**src/rtl/video_pkg.sv**
```systemverilog
// Shared video constants: sync polarity encodings and default
// counter widths common to the scandoubler and output stage.
package video_pkg;

    localparam logic POL_ACTIVE_LOW  = 1'b0;
    localparam logic POL_ACTIVE_HIGH = 1'b1;

    localparam int HSCNT_W_DEF = 12;
    localparam int VSCNT_W_DEF = 11;

endpackage

```
**src/rtl/video_sync_norm_sync_pol_detect.sv**
```systemverilog
// Measures high and low run lengths of one sync signal and
// reports which level is the short (active) one.
module sync_pol_detect
    import video_pkg::*;
#(
    parameter int CNT_W = HSCNT_W_DEF
) (
    input  logic clk_sys,
    input  logic reset,
    input  logic sig,
    input  logic count_en,
    output logic pol
);

    logic             sig_d;
    logic             upd;
    logic             lo_ok;
    logic             hi_ok;
    logic [CNT_W-1:0] cnt;
    logic [CNT_W-1:0] lo_len;
    logic [CNT_W-1:0] hi_len;
    logic             sig_edge;
    logic             sig_rise;

    always_comb begin
        sig_edge = sig ^ sig_d;
        sig_rise = sig & ~sig_d;
    end

    always_ff @(posedge clk_sys) begin
        if (reset) begin
            sig_d  <= 1'b0;
            upd    <= 1'b0;
            lo_ok  <= 1'b0;
            hi_ok  <= 1'b0;
            cnt    <= '0;
            lo_len <= '0;
            hi_len <= '0;
            pol    <= POL_ACTIVE_LOW;
        end else begin
            sig_d <= sig;
            upd   <= sig_edge;
            // An edge restarts the run and swallows a coincident count strobe
            if (sig_edge) begin
                cnt <= '0;
                if (sig_rise) begin
                    lo_len <= cnt;
                    lo_ok  <= 1'b1;
                end else begin
                    hi_len <= cnt;
                    hi_ok  <= 1'b1;
                end
            end else if (count_en && cnt != '1) begin
                cnt <= cnt + 1'b1;
            end
            if (upd && lo_ok && hi_ok) begin
                if (hi_len < lo_len)
                    pol <= POL_ACTIVE_HIGH;
                else if (hi_len > lo_len)
                    pol <= POL_ACTIVE_LOW;
            end
        end
    end

endmodule

```
**src/rtl/video_sync_norm.sv**
```systemverilog
// Scandoubler output conditioner: normalises syncs to active-low,
// optional composite sync, and blanks RGB during sync.
module video_sync_norm
    import video_pkg::*;
#(
    parameter int HSCNT_WIDTH = HSCNT_W_DEF,
    parameter int VSCNT_WIDTH = VSCNT_W_DEF
) (
    input  logic       clk_sys,
    input  logic       reset,
    input  logic       pixel_ena,
    input  logic       hs_in,
    input  logic       vs_in,
    input  logic [5:0] r_in,
    input  logic [5:0] g_in,
    input  logic [5:0] b_in,
    input  logic       csync_en,
    output logic       hs_out,
    output logic       vs_out,
    output logic [5:0] r_out,
    output logic [5:0] g_out,
    output logic [5:0] b_out,
    output logic       hs_pol,
    output logic       vs_pol
);

    logic hs_d;
    logic hs_rise;
    logic hs_n;
    logic vs_n;

    always_ff @(posedge clk_sys) begin
        if (reset)
            hs_d <= 1'b0;
        else
            hs_d <= hs_in;
    end

    always_comb begin
        hs_rise = hs_in & ~hs_d;
        hs_n    = hs_in ^ hs_pol;
        vs_n    = vs_in ^ vs_pol;
    end

    sync_pol_detect #(
        .CNT_W(HSCNT_WIDTH)
    ) u_hs_det (
        .clk_sys (clk_sys),
        .reset   (reset),
        .sig     (hs_in),
        .count_en(1'b1),
        .pol     (hs_pol)
    );

    // Vsync run lengths are measured in lines
    sync_pol_detect #(
        .CNT_W(VSCNT_WIDTH)
    ) u_vs_det (
        .clk_sys (clk_sys),
        .reset   (reset),
        .sig     (vs_in),
        .count_en(hs_rise),
        .pol     (vs_pol)
    );

    always_ff @(posedge clk_sys) begin
        if (reset) begin
            hs_out <= 1'b1;
            vs_out <= 1'b1;
            r_out  <= '0;
            g_out  <= '0;
            b_out  <= '0;
        end else if (pixel_ena) begin
            hs_out <= csync_en ? (hs_n & vs_n) : hs_n;
            vs_out <= csync_en ? 1'b1 : vs_n;
            if (hs_n && vs_n) begin
                r_out <= r_in;
                g_out <= g_in;
                b_out <= b_in;
            end else begin
                r_out <= '0;
                g_out <= '0;
                b_out <= '0;
            end
        end
    end

endmodule

```
**config.mk**
```make
export PLATFORM = asap7
export DESIGN_NAME = video_sync_norm
export DESIGN_NICKNAME = d
export VERILOG_FILES = /design/src/rtl/video_pkg.sv /design/src/rtl/video_sync_norm_sync_pol_detect.sv /design/src/rtl/video_sync_norm.sv
export SDC_FILE = /design/constraint.sdc
export NUM_CORES = 1
export LEC_CHECK = 0
export ABC_AREA = 1
export CAP_MARGIN = 20
export CORE_MARGIN = 1
export CORE_UTILIZATION = 55
export CORNER = WC
export CTS_BUF_LIST = BUFx2_ASAP7_75t_R
export DETAILED_ROUTE_END_ITERATION = 8
export DONT_BUFFER_PORTS = 1
export PLACE_DENSITY = 0.77
export SYNTH_ARGS = -nofsm -noshare
export SYNTH_HDL_FRONTEND = slang
export SYNTH_SLANG_ARGS = --single-unit
```
**constraint.sdc**
```tcl
# times in ps, capacitances in fF
create_clock -name clk_sys -period 489 [get_ports clk_sys]
set_input_delay 48.9 -clock clk_sys [delete_from_list [all_inputs] [get_ports clk_sys]]
set_output_delay 48.9 -clock clk_sys [all_outputs]
set_load 2 [all_outputs]
```
==> impl_metrics.env, run 1 <==
export IMPL_status="complete, no violations"
export IMPL_drv_cap=0
export IMPL_slew_limit_headroom_pct=40.0
export IMPL_clk_insertion_delay_late_ps=104
export IMPL_hold_depth=4
export IMPL_ys_flop_type="DFFHQNx1"
export IMPL_p_leak_nw=922
export IMPL_pwr_share_comb_pct=17.5
export IMPL_hold_class="in2reg"
export IMPL_synth_seq_cells=99
export IMPL_hold_path_endpoint="u_vs_det.hi_len[10]"
export IMPL_finalMaxSlewViolations=0
export IMPL_rr_worst_depth=5
export IMPL_cp_top_family="simple AND/OR/NAND/NOR gates"
export IMPL_r2r_start="u_hs_det.sig_d"
export IMPL_drc=0
export IMPL_clock_sinks=99
export IMPL_critPathMaxStageDelay_ps=97
export IMPL_period_minus_slack_ps=404
export IMPL_diodes=0
export IMPL_drt_total_wl_mm=1.16
export IMPL_power_switching_uw=98.1
export IMPL_ys_seq_area_share_pct=40.8
export IMPL_max_freq_ghz=2.47
export IMPL_swShare_pct=28.4
export IMPL_place_area_um2=71.9
export IMPL_die_area_um2=178
export IMPL_setup_violations=0
export IMPL_vdd_drop_max_uv=3750
export IMPL_drive_gt1_share_pct=35.5
export IMPL_drtPass1Iterations=3
export IMPL_area_growth_pct=7.97
export IMPL_cp_slowest_cell="DFFHQNx1"
export IMPL_wl_per_cell_um=1.72
export IMPL_fillers=598
export IMPL_synth_avg_cell_area_um2=0.130
export IMPL_wl_m2_um=479
export IMPL_final_setup_tns_ps=0
export IMPL_cts_root_buf="BUFx2"
export IMPL_num_vias=4421
export IMPL_grt_pass1_vias=4209
export IMPL_fin_worst_skew_ps=11.2
export IMPL_required_ps=565
export IMPL_path_max_fanout=14
export IMPL_crit_chain="AND2x2 -> INVx3 -> AND3x1 -> INVx1 -> AOI21x1"
export IMPL_clk_pin_slew_ps=72
export IMPL_ioPinCount=46
export IMPL_m3_length_um=557
export IMPL_min_period_over_period_pct=82.7
export IMPL_gp_congestion=0.519
export IMPL_port_buffers=0
export IMPL_m4_length_um=97
export IMPL_post_cts_setup_buffer_count=0
export IMPL_numCtsBuffers=9
export IMPL_cts_buffer_depth=2
export IMPL_max_slew_worst_pin_slew_ps=192
export IMPL_final_common_cell="DFFHQNx1"
export IMPL_core_area_um2=125
export IMPL_seq_power_share_pct=59.0
export IMPL_rows=41
export IMPL_multi_input_comb_area_um2=35.9
export IMPL_layout_nets=611
export IMPL_p_int_uw=246
export IMPL_grt_pass1_wl_mm=1.95
export IMPL_cts_tree="built"
export IMPL_ys_types=31
export IMPL_grt_overflow=0
export IMPL_path_class="reg2reg"
export IMPL_dp_slack_ps=100
export IMPL_syn_inst=546
export IMPL_detail_route_antenna_nets=0
export IMPL_pwr_share_clk_pct=23.5
export IMPL_stdcell_area_um2=76.4
export IMPL_cp_buffers_inverters=2
export IMPL_cts_resized=0
export IMPL_cts_max_level=3
export IMPL_rrSetupSlack_ps=85
export IMPL_avgViaCountPerCell=6.57
export IMPL_setup_ws_ps=84.6
export IMPL_syn_area_um2=70.8
export IMPL_die_x_um=13.3
export IMPL_finalHoldViolations=0
export IMPL_rsz0062_at_grt="no"
export IMPL_drt_iter0_markers=75
export IMPL_yosys_warnings=1
export IMPL_crit_arrival_ps=481
export IMPL_grt_max_degree=39
export IMPL_synth_nets=570
export IMPL_final_cell_mix="99 x DFFHQNx1, 87 x INVx1, 67 x OA21x2, 64 x BUFx2, 46 x AOI21x1"
export IMPL_critPathLaunchType="flop"
export IMPL_endpoint_kind="flop"
export IMPL_die_height_um=13.3
export IMPL_dp_hpwl_um=822
export IMPL_track_usage_pct=8.34
export IMPL_min_from="vs_in"
export IMPL_reg2reg_to="u_hs_det.cnt[7]"
export IMPL_synthArstFlopShare_pct=0
export IMPL_ff_latch_area_um2=28.9
export IMPL_initial_core_util_pct=56.6
export IMPL_power_density_nw_per_um2=4510
repair_timing:
action,4_1_cts,5_1_grt
setup endpoints to repair,0,0
hold buffers,45,1
hold endpoints to repair,57,1
sequential cells by signal (all words and copies together), names as in the netlist, 6 cells and up:
name	count
u_hs_det.hi_len	12
u_vs_det.cnt	11
g_out	6
u_hs_det.lo_len	12
u_vs_det.hi_len	11
u_vs_det.lo_len	11
b_out	6
u_hs_det.cnt	12
r_out	6
power by group through the flow:
stage               sequential (mW)  combinational [mW]  clock, mW
floorplan                     0.210              0.0523          0
global placement              0.211              0.0538          0
detailed placement            0.211              0.0546          0
CTS                           0.203              0.0604     0.0822
global route                  0.204              0.0637     0.0880
finish                        0.203              0.0604     0.0812
cell usage after synthesis (2+ instances only):
library cell	count	area [um^2]
AND2x2	25	2.19
DFFHQNx1	99	28.9
OA21x2	67	6.84
INVx2	2	0.117
BUFx2	21	1.53
XNOR2x2	10	1.60
AOI22x1	6	0.875
OAI21x1	12	1.40
NAND2x1	38	3.32
NAND2x2	6	0.875
AOI21x1	46	5.37
AND3x1	4	0.350
OR3x1	6	0.525
INVx1	88	3.85
AO21x1	22	1.92
XOR2x2	17	2.73
INVx3	2	0.146
OAI22x1	3	0.437
NOR2x1	35	3.06
NAND3x1	2	0.321
NOR2x2	7	1.02
BUFx3	2	0.175
AO32x1	18	2.10
worst max path at each step:
stage	start	to	depth (start not counted)	slack, ps
detailed placement	u_hs_det.sig_d	u_hs_det.cnt[2]	5	100
global route	u_hs_det.sig_d	u_hs_det.cnt[7]	5	63
global placement	u_vs_det.cnt[0]	u_vs_det.cnt[5]	8	110
floorplan	u_vs_det.cnt[0]	u_vs_det.cnt[6]	9	122
CTS	u_hs_det.sig_d	u_hs_det.cnt[6]	5	82
finish	u_hs_det.sig_d	u_hs_det.cnt[7]	5	85
cells by family (layout without fill, tap and decap cells):
logic type                 Yosys count  after routing  synth area share [%]
AOI/OAI and AO/OA                  176            176                  27.3
and+or+nand+nor                    127            127                  17.2
buffers and inverters              116            161                  8.43
DFF                                 99             99                  40.8
xor gates and xnor gates            27             27                  6.12
adders and majority gates            1              1                 0.185
final cells by class:
type,instances,share of cell area (%)
multi-input combinational,331,47.0
clock inverter,4,0.439
tap,82,3.13
clock buffer,11,1.05
inverter,92,5.40
sequential,99,37.8
timing repair buffer,54,5.17
routing by layer:
layer	up-vias	global-route usage (%)	share of wire, %
M7	-	0	0
M6	0	0	0
M5	0	2.60	1.9
M4	17	1.95	8.4
M3	192	15.9	48
M2	2365	20.4	41
M1	1847	-	-
through the flow:
step	util (%)	cells	hold slack, ps	total power [mW]
6_report	61.2	673	9.74	0.345
5_1_grt	61.2	673	2.47	0.356
4_1_cts	61.1	672	3.15	0.346
3_5_place_dp	57.6	612	43.7	0.266
3_3_place_gp	57.6	612	43.4	0.265
2_1_floorplan	-	546	57.0	0.263
worst reg2reg max path: cells and delay by family (launching register included):
family	cells	stage delay [ps]
DFF	1	97
AOI/OAI and AO/OA	1	38
and+or+nand+nor	2	123
buffers and inverters	2	121
No activity file was read; power rests on OpenSTA's default activity.
==> run 2, diff against run 1 <==
==> constraint.sdc (replaced) <==
# times in ps, capacitances in fF
create_clock -name clk_sys -period 400 [get_ports clk_sys]
set_input_delay 40 -clock clk_sys [delete_from_list [all_inputs] [get_ports clk_sys]]
set_output_delay 40 -clock clk_sys [all_outputs]
set_load 2 [all_outputs]
==> run 2 against run 1 <==
Against the previous run:
- core utilization up 2.3 points
- sequential power up 22%
- largest power group unchanged
- final area up 3.8%
- worst hold slack better by 2.6 ps
- combinational power up 32%
- via count up 5.8%
- global-route usage down 0.21 points
- first-iteration DRC count up 4.0%
- clock power up 19%
- critical path depth unchanged
==> impl_metrics.env, run 2 (synthesis results as in run 1) <==
export IMPL_numCtsBuffers=9
export IMPL_avgViaCountPerCell=6.56
export IMPL_rrSetupSlack_ps=16
export IMPL_layout_nets=650
export IMPL_grt_use_m4_pct=2.91
export IMPL_period_minus_slack_ps=384
export IMPL_path_max_fanout=12
export IMPL_drive_gt1_share_pct=39.6
export IMPL_drv_cap=0
export IMPL_dp_hpwl_um=809
export IMPL_wl_per_cell_um=1.68
export IMPL_cp_buffers_inverters=2
export IMPL_fin_hold_ws_ps=12.3
export IMPL_seq_power_share_pct=58.4
export IMPL_die_area_um2=178
export IMPL_min_period_over_period_pct=95.9
export IMPL_core_area_um2=125
export IMPL_critPathMaxStageDelay_ps=99
export IMPL_drtPass1Iterations=3
export IMPL_status="complete, no violations"
export IMPL_fillers=598
export IMPL_pwr_share_clk_pct=22.8
export IMPL_drt_iter0_markers=78
export IMPL_die_x_um=13.3
export IMPL_hold_depth=3
export IMPL_area_growth_pct=12.1
export IMPL_largestRegisters="u_hs_det.cnt: 12 flops, u_hs_det.hi_len: 12 flops, u_hs_det.lo_len: 12 flops"
export IMPL_grt_overflow=0
export IMPL_power_switching_uw=121
export IMPL_drt_total_wl_mm=1.20
export IMPL_slew_limit_headroom_pct=38.9
export IMPL_grt_pass1_wl_mm=1.89
export IMPL_detail_route_antenna_nets=0
export IMPL_max_slew_worst_pin_slew_ps=195
export IMPL_cts_root_buf="BUFx2"
export IMPL_cp_top_family="buffers and inverters"
export IMPL_finalMaxSlewViolations=0
export IMPL_finalHoldViolations=0
export IMPL_crit_arrival_ps=463
export IMPL_endpoint_kind="flop"
export IMPL_required_ps=479
export IMPL_p_int_uw=302
export IMPL_drc=0
export IMPL_clock_sinks=99
export IMPL_clk_insertion_delay_late_ps=107
export IMPL_total_power_uw=424
export IMPL_cts_resized=0
export IMPL_final_cell_mix="101 x BUFx2, 99 x DFFHQNx1, 87 x INVx1, 67 x OA21x2, 46 x AOI21x1"
export IMPL_path_class="reg2reg"
export IMPL_m2_usage_pct=19.7
export IMPL_p_leak_nw=967
export IMPL_rsz0062_at_grt="no"
export IMPL_critPathLaunchType="flop"
export IMPL_cts_buffer_depth=2
export IMPL_final_common_cell="BUFx2"
export IMPL_rr_worst_depth=5
export IMPL_setup_violations=0
export IMPL_busiest_layer="M2"
export IMPL_pwr_share_comb_pct=18.7
export IMPL_m3_length_um=557
export IMPL_max_freq_ghz=2.61
export IMPL_num_vias=4676
export IMPL_initial_core_util_pct=56.6
export IMPL_swShare_pct=28.5
export IMPL_diodes=0
export IMPL_grt_max_degree=29
export IMPL_reg2reg_to="u_hs_det.cnt[6]"
export IMPL_grt_pass1_vias=4180
export IMPL_final_setup_tns_ps=0
export IMPL_die_height_um=13.3
export IMPL_multi_input_comb_area_um2=35.9
export IMPL_ioPinCount=46
export IMPL_hold_path_endpoint="vs_out"
export IMPL_cp_slowest_cell="DFFHQNx1"
export IMPL_cts_max_level=3
export IMPL_clk_pin_slew_ps=70
export IMPL_power_density_nw_per_um2=5350
export IMPL_hold_class="in2reg"
export IMPL_m4_length_um=118
export IMPL_vdd_drop_max_uv=4360
export IMPL_cts_tree="built"
export IMPL_min_from="pixel_ena"
export IMPL_fin_worst_skew_ps=11.9
export IMPL_ff_latch_area_um2=28.9
export IMPL_rows=41
export IMPL_gp_congestion=0.519
export IMPL_port_buffers=0
export IMPL_track_usage_pct=8.13
export IMPL_grt_use_m3_pct=15.2
export IMPL_crit_chain="AND2x2 -> INVx3 -> AND3x1 -> INVx1 -> AOI21x1"
export IMPL_r2r_start="u_hs_det.sig_d"
export IMPL_wl_m2_um=504
run 2: changes by cell type in the layout (fill, tap and decap cells not counted), sizes merged:
| cell | delta |
|---|---|
| BUF | +38 |
| INV | +2 |
run 2: repair_timing:
item	CTS	global route
endpoints found under the setup margin	0	4
setup buffers	0	6
hold endpoints to repair	60	19
hold buffers	48	19
run 2: stage by stage:
stage	setup WS [ps]	util (%)	area, um^2	instances
final	16.2	63.5	79.3	713
after global placement	30.7	58.3	72.8	624
after floorplan	33.4	-	70.8	546
after CTS	11.5	62.0	77.4	688
after detailed placement	24.1	58.3	72.8	624
after global routing	0.0324	63.5	79.3	713
run 2: worst reg2reg max path: stages, from the launching register on:
cell      delay [ps]
DFFHQNx1          99
AND2x2            46
INVx3             35
AND3x1            63
INVx1             76
AOI21x1           40
run 2: power by group through the flow:
stage	clock network, mW	logic (mW)	registers [mW]
floorplan	0	0.0638	0.257
global placement	0	0.0671	0.257
detailed placement	0	0.0679	0.257
CTS	0.0980	0.0754	0.248
global route	0.106	0.0838	0.249
finish	0.0968	0.0795	0.248
run 2: final cells by class:
type	instances	area share, %
Inverter	92	5.20
Timing Repair Buffer	93	8.66
Tap cell	82	3.01
Clock inverter	6	0.496
Sequential cell	99	36.4
Multi-Input combinational cell	331	45.3
Clock buffer	10	0.919
run 2: worst max-delay path by stage:
stage | start | endpoint | slack (ps) | cells past startpoint
after floorplan | u_vs_det.cnt[0] | u_vs_det.cnt[6] | 33 | 9
after global placement | u_vs_det.cnt[8] | u_vs_det.cnt[5] | 31 | 8
after detailed placement | u_vs_det.cnt[8] | u_vs_det.cnt[6] | 24 | 8
after CTS | u_vs_det.cnt[0] | u_vs_det.cnt[6] | 11 | 8
after global routing | u_vs_det.cnt[4] | u_vs_det.cnt[6] | 0.03 | 8
final | u_hs_det.sig_d | u_hs_det.cnt[6] | 16 | 5
run 2: metal layers:
layer	vias to the layer above	part of all wire [%]
M7	-	0
M6	0	0
M5	0	1.4
M4	14	9.8
M3	229	46
M2	2507	42
M1	1926	-
==> run 3, diff against run 2 <==
--- a/config.mk
+++ b/config.mk
@@ -8,12 +8,12 @@
 export ABC_AREA = 1
 export CAP_MARGIN = 20
 export CORE_MARGIN = 1
-export CORE_UTILIZATION = 55
+export CORE_UTILIZATION = 25
 export CORNER = WC
 export CTS_BUF_LIST = BUFx2_ASAP7_75t_R
 export DETAILED_ROUTE_END_ITERATION = 8
 export DONT_BUFFER_PORTS = 1
-export PLACE_DENSITY = 0.77
+export PLACE_DENSITY = 0.45
 export SYNTH_ARGS = -nofsm -noshare
 export SYNTH_HDL_FRONTEND = slang
 export SYNTH_SLANG_ARGS = --single-unit
==> run 3 against run 2 <==
Against the previous run:
- non-clock buffer count up 2
- largest cell class unchanged
- global-route usage down 3.5 points
- first-iteration DRC count down 17%
- flip-flop and latch count unchanged
- cell count up 6.3%
- core utilization down 35 points
- largest power group unchanged
- register-to-register slack worse by 2 ps
- critical path type unchanged
- sequential power about the same
- count of clock-buffer cells in the layout down 1
==> impl_metrics.env, run 3 (synthesis results as in run 1) <==
export IMPL_status="complete, no violations"
export IMPL_cts_root_buf="BUFx2"
export IMPL_cts_resized=0
export IMPL_gp_congestion=0.520
export IMPL_power_density_nw_per_um2=5430
export IMPL_fin_worst_skew_ps=15.4
export IMPL_die_height_um=18.8
export IMPL_cts_max_level=3
export IMPL_core_area_um2=281
export IMPL_final_cells=758
export IMPL_clk_pin_slew_ps=89
export IMPL_place_area_um2=74.2
export IMPL_rsz0062_at_grt="no"
export IMPL_detail_route_antenna_nets=0
export IMPL_p_leak_nw=991
export IMPL_cts_tree="built"
export IMPL_cts_buffer_depth=2
export IMPL_die_area_um2=354
export IMPL_finalHoldViolations=0
export IMPL_die_x_um=18.8
export IMPL_layout_nets=653
export IMPL_hold_class="in2reg"
export IMPL_max_freq_ghz=2.59
export IMPL_initial_core_util_pct=25.2
export IMPL_avgViaCountPerCell=6.14
export IMPL_period_minus_slack_ps=386
export IMPL_grt_pass1_wl_mm=2.17
export IMPL_final_common_cell="BUFx2"
export IMPL_diodes=0
export IMPL_grt_pass1_vias=4479
export IMPL_wl_per_cell_um=1.77
export IMPL_dp_hpwl_um=931
export IMPL_finalMaxSlewViolations=0
export IMPL_crit_arrival_ps=475
export IMPL_grt_overflow=0
export IMPL_ioPinCount=46
export IMPL_path_max_fanout=12
export IMPL_path_class="reg2reg"
export IMPL_fillers=1262
export IMPL_area_growth_pct=15.0
export IMPL_m4_length_um=69
export IMPL_slew_limit_headroom_pct=35.9
export IMPL_wl_m2_um=593
export IMPL_critPathLaunchType="flop"
export IMPL_stdcell_area_um2=81.4
export IMPL_track_usage_pct=4.67
export IMPL_min_period_over_period_pct=96.6
export IMPL_grt_max_degree=36
export IMPL_clk_insertion_delay_late_ps=114
export IMPL_drt_total_wl_mm=1.34
export IMPL_final_setup_tns_ps=0
export IMPL_drc=0
export IMPL_rows=62
export IMPL_total_power_uw=442
export IMPL_required_ps=489
export IMPL_endpoint_kind="flop"
export IMPL_largestRegisters="u_hs_det.cnt: 12 flops, u_hs_det.hi_len: 12 flops, u_hs_det.lo_len: 12 flops"
export IMPL_fin_hold_ws_ps=6.37
export IMPL_vdd_drop_max_uv=1470
export IMPL_num_vias=4653
export IMPL_m3_length_um=648
export IMPL_numCtsBuffers=9
export IMPL_clock_sinks=99
export IMPL_drive_gt1_share_pct=39.9
export IMPL_top_layer_used="M5"
export IMPL_final_cell_mix="104 x BUFx2, 99 x DFFHQNx1, 87 x INVx1, 68 x OA21x2, 46 x AOI21x1"
export IMPL_drv_cap=0
export IMPL_max_slew_worst_pin_slew_ps=205
export IMPL_dp_cells=668
export IMPL_drt_iter0_markers=65
export IMPL_drtPass1Iterations=4
export IMPL_port_buffers=0
export IMPL_setup_violations=0
run 3: what timing repair did:
action / CTS / global route
hold buffers: 64 / 5
setup buffers: 0 / 4
endpoints found under the setup margin: 0 / 10
hold endpoints to repair: 51 / 5
run 3: through the flow:
step,worst slack [ps],utilization [%]
floorplan,33.4,-
global placement,26.2,26.4
detailed placement,21.3,26.4
CTS,5.08,28.7
global route,1.40,28.9
finish,13.8,28.9
run 3: critical path: stages, from the launching register on:
cell      delay, ps
DFFHQNx1        102
INVx1            34
NAND2x2          33
NOR2x1           24
INVx1            26
NOR2x2           25
NOR2x2           45
AND2x2           46
OA21x2           31
run 3: power breakdown:
part | total [mW] | internal (mW) | switching, mW
Combinational | 0.0789 | 0.0370 | 0.0413
Clock | 0.115 | 0.0286 | 0.0863
Sequential | 0.248 | 0.241 | 0.00682
Total | 0.442 | 0.307 | 0.134
run 3: worst paths after layout:
path / from / endpoint / slack, ps / depth (start not counted)
max: u_vs_det.cnt[8] / u_vs_det.cnt[4] / 14 / 8
min: reset / u_hs_det.pol / 6 / 2
max reg2reg: u_vs_det.cnt[8] / u_vs_det.cnt[4] / 14 / 8
min reg2reg: u_vs_det.hi_ok / u_vs_det.hi_ok / 77 / 1
run 3: area by class of cell:
class / count / area (um^2) / area share, %
Multi-Input combinational cell: 332 / 36.0 / 44.3
Sequential cell: 99 / 28.9 / 35.5
Inverter: 92 / 4.13 / 5.07
Clock inverter: 7 / 1.15 / 1.42
Timing Repair Buffer: 95 / 6.93 / 8.51
Clock buffer: 9 / 0.656 / 0.806
Tap cell: 124 / 3.62 / 4.44
run 3: per-layer routing:
layer  up-vias  track usage [%]
M7           -                0
M3         149             9.39
M5           0             1.63
M2        2542             10.6
M6           0                0
M4          28             1.12
M1        1934                -
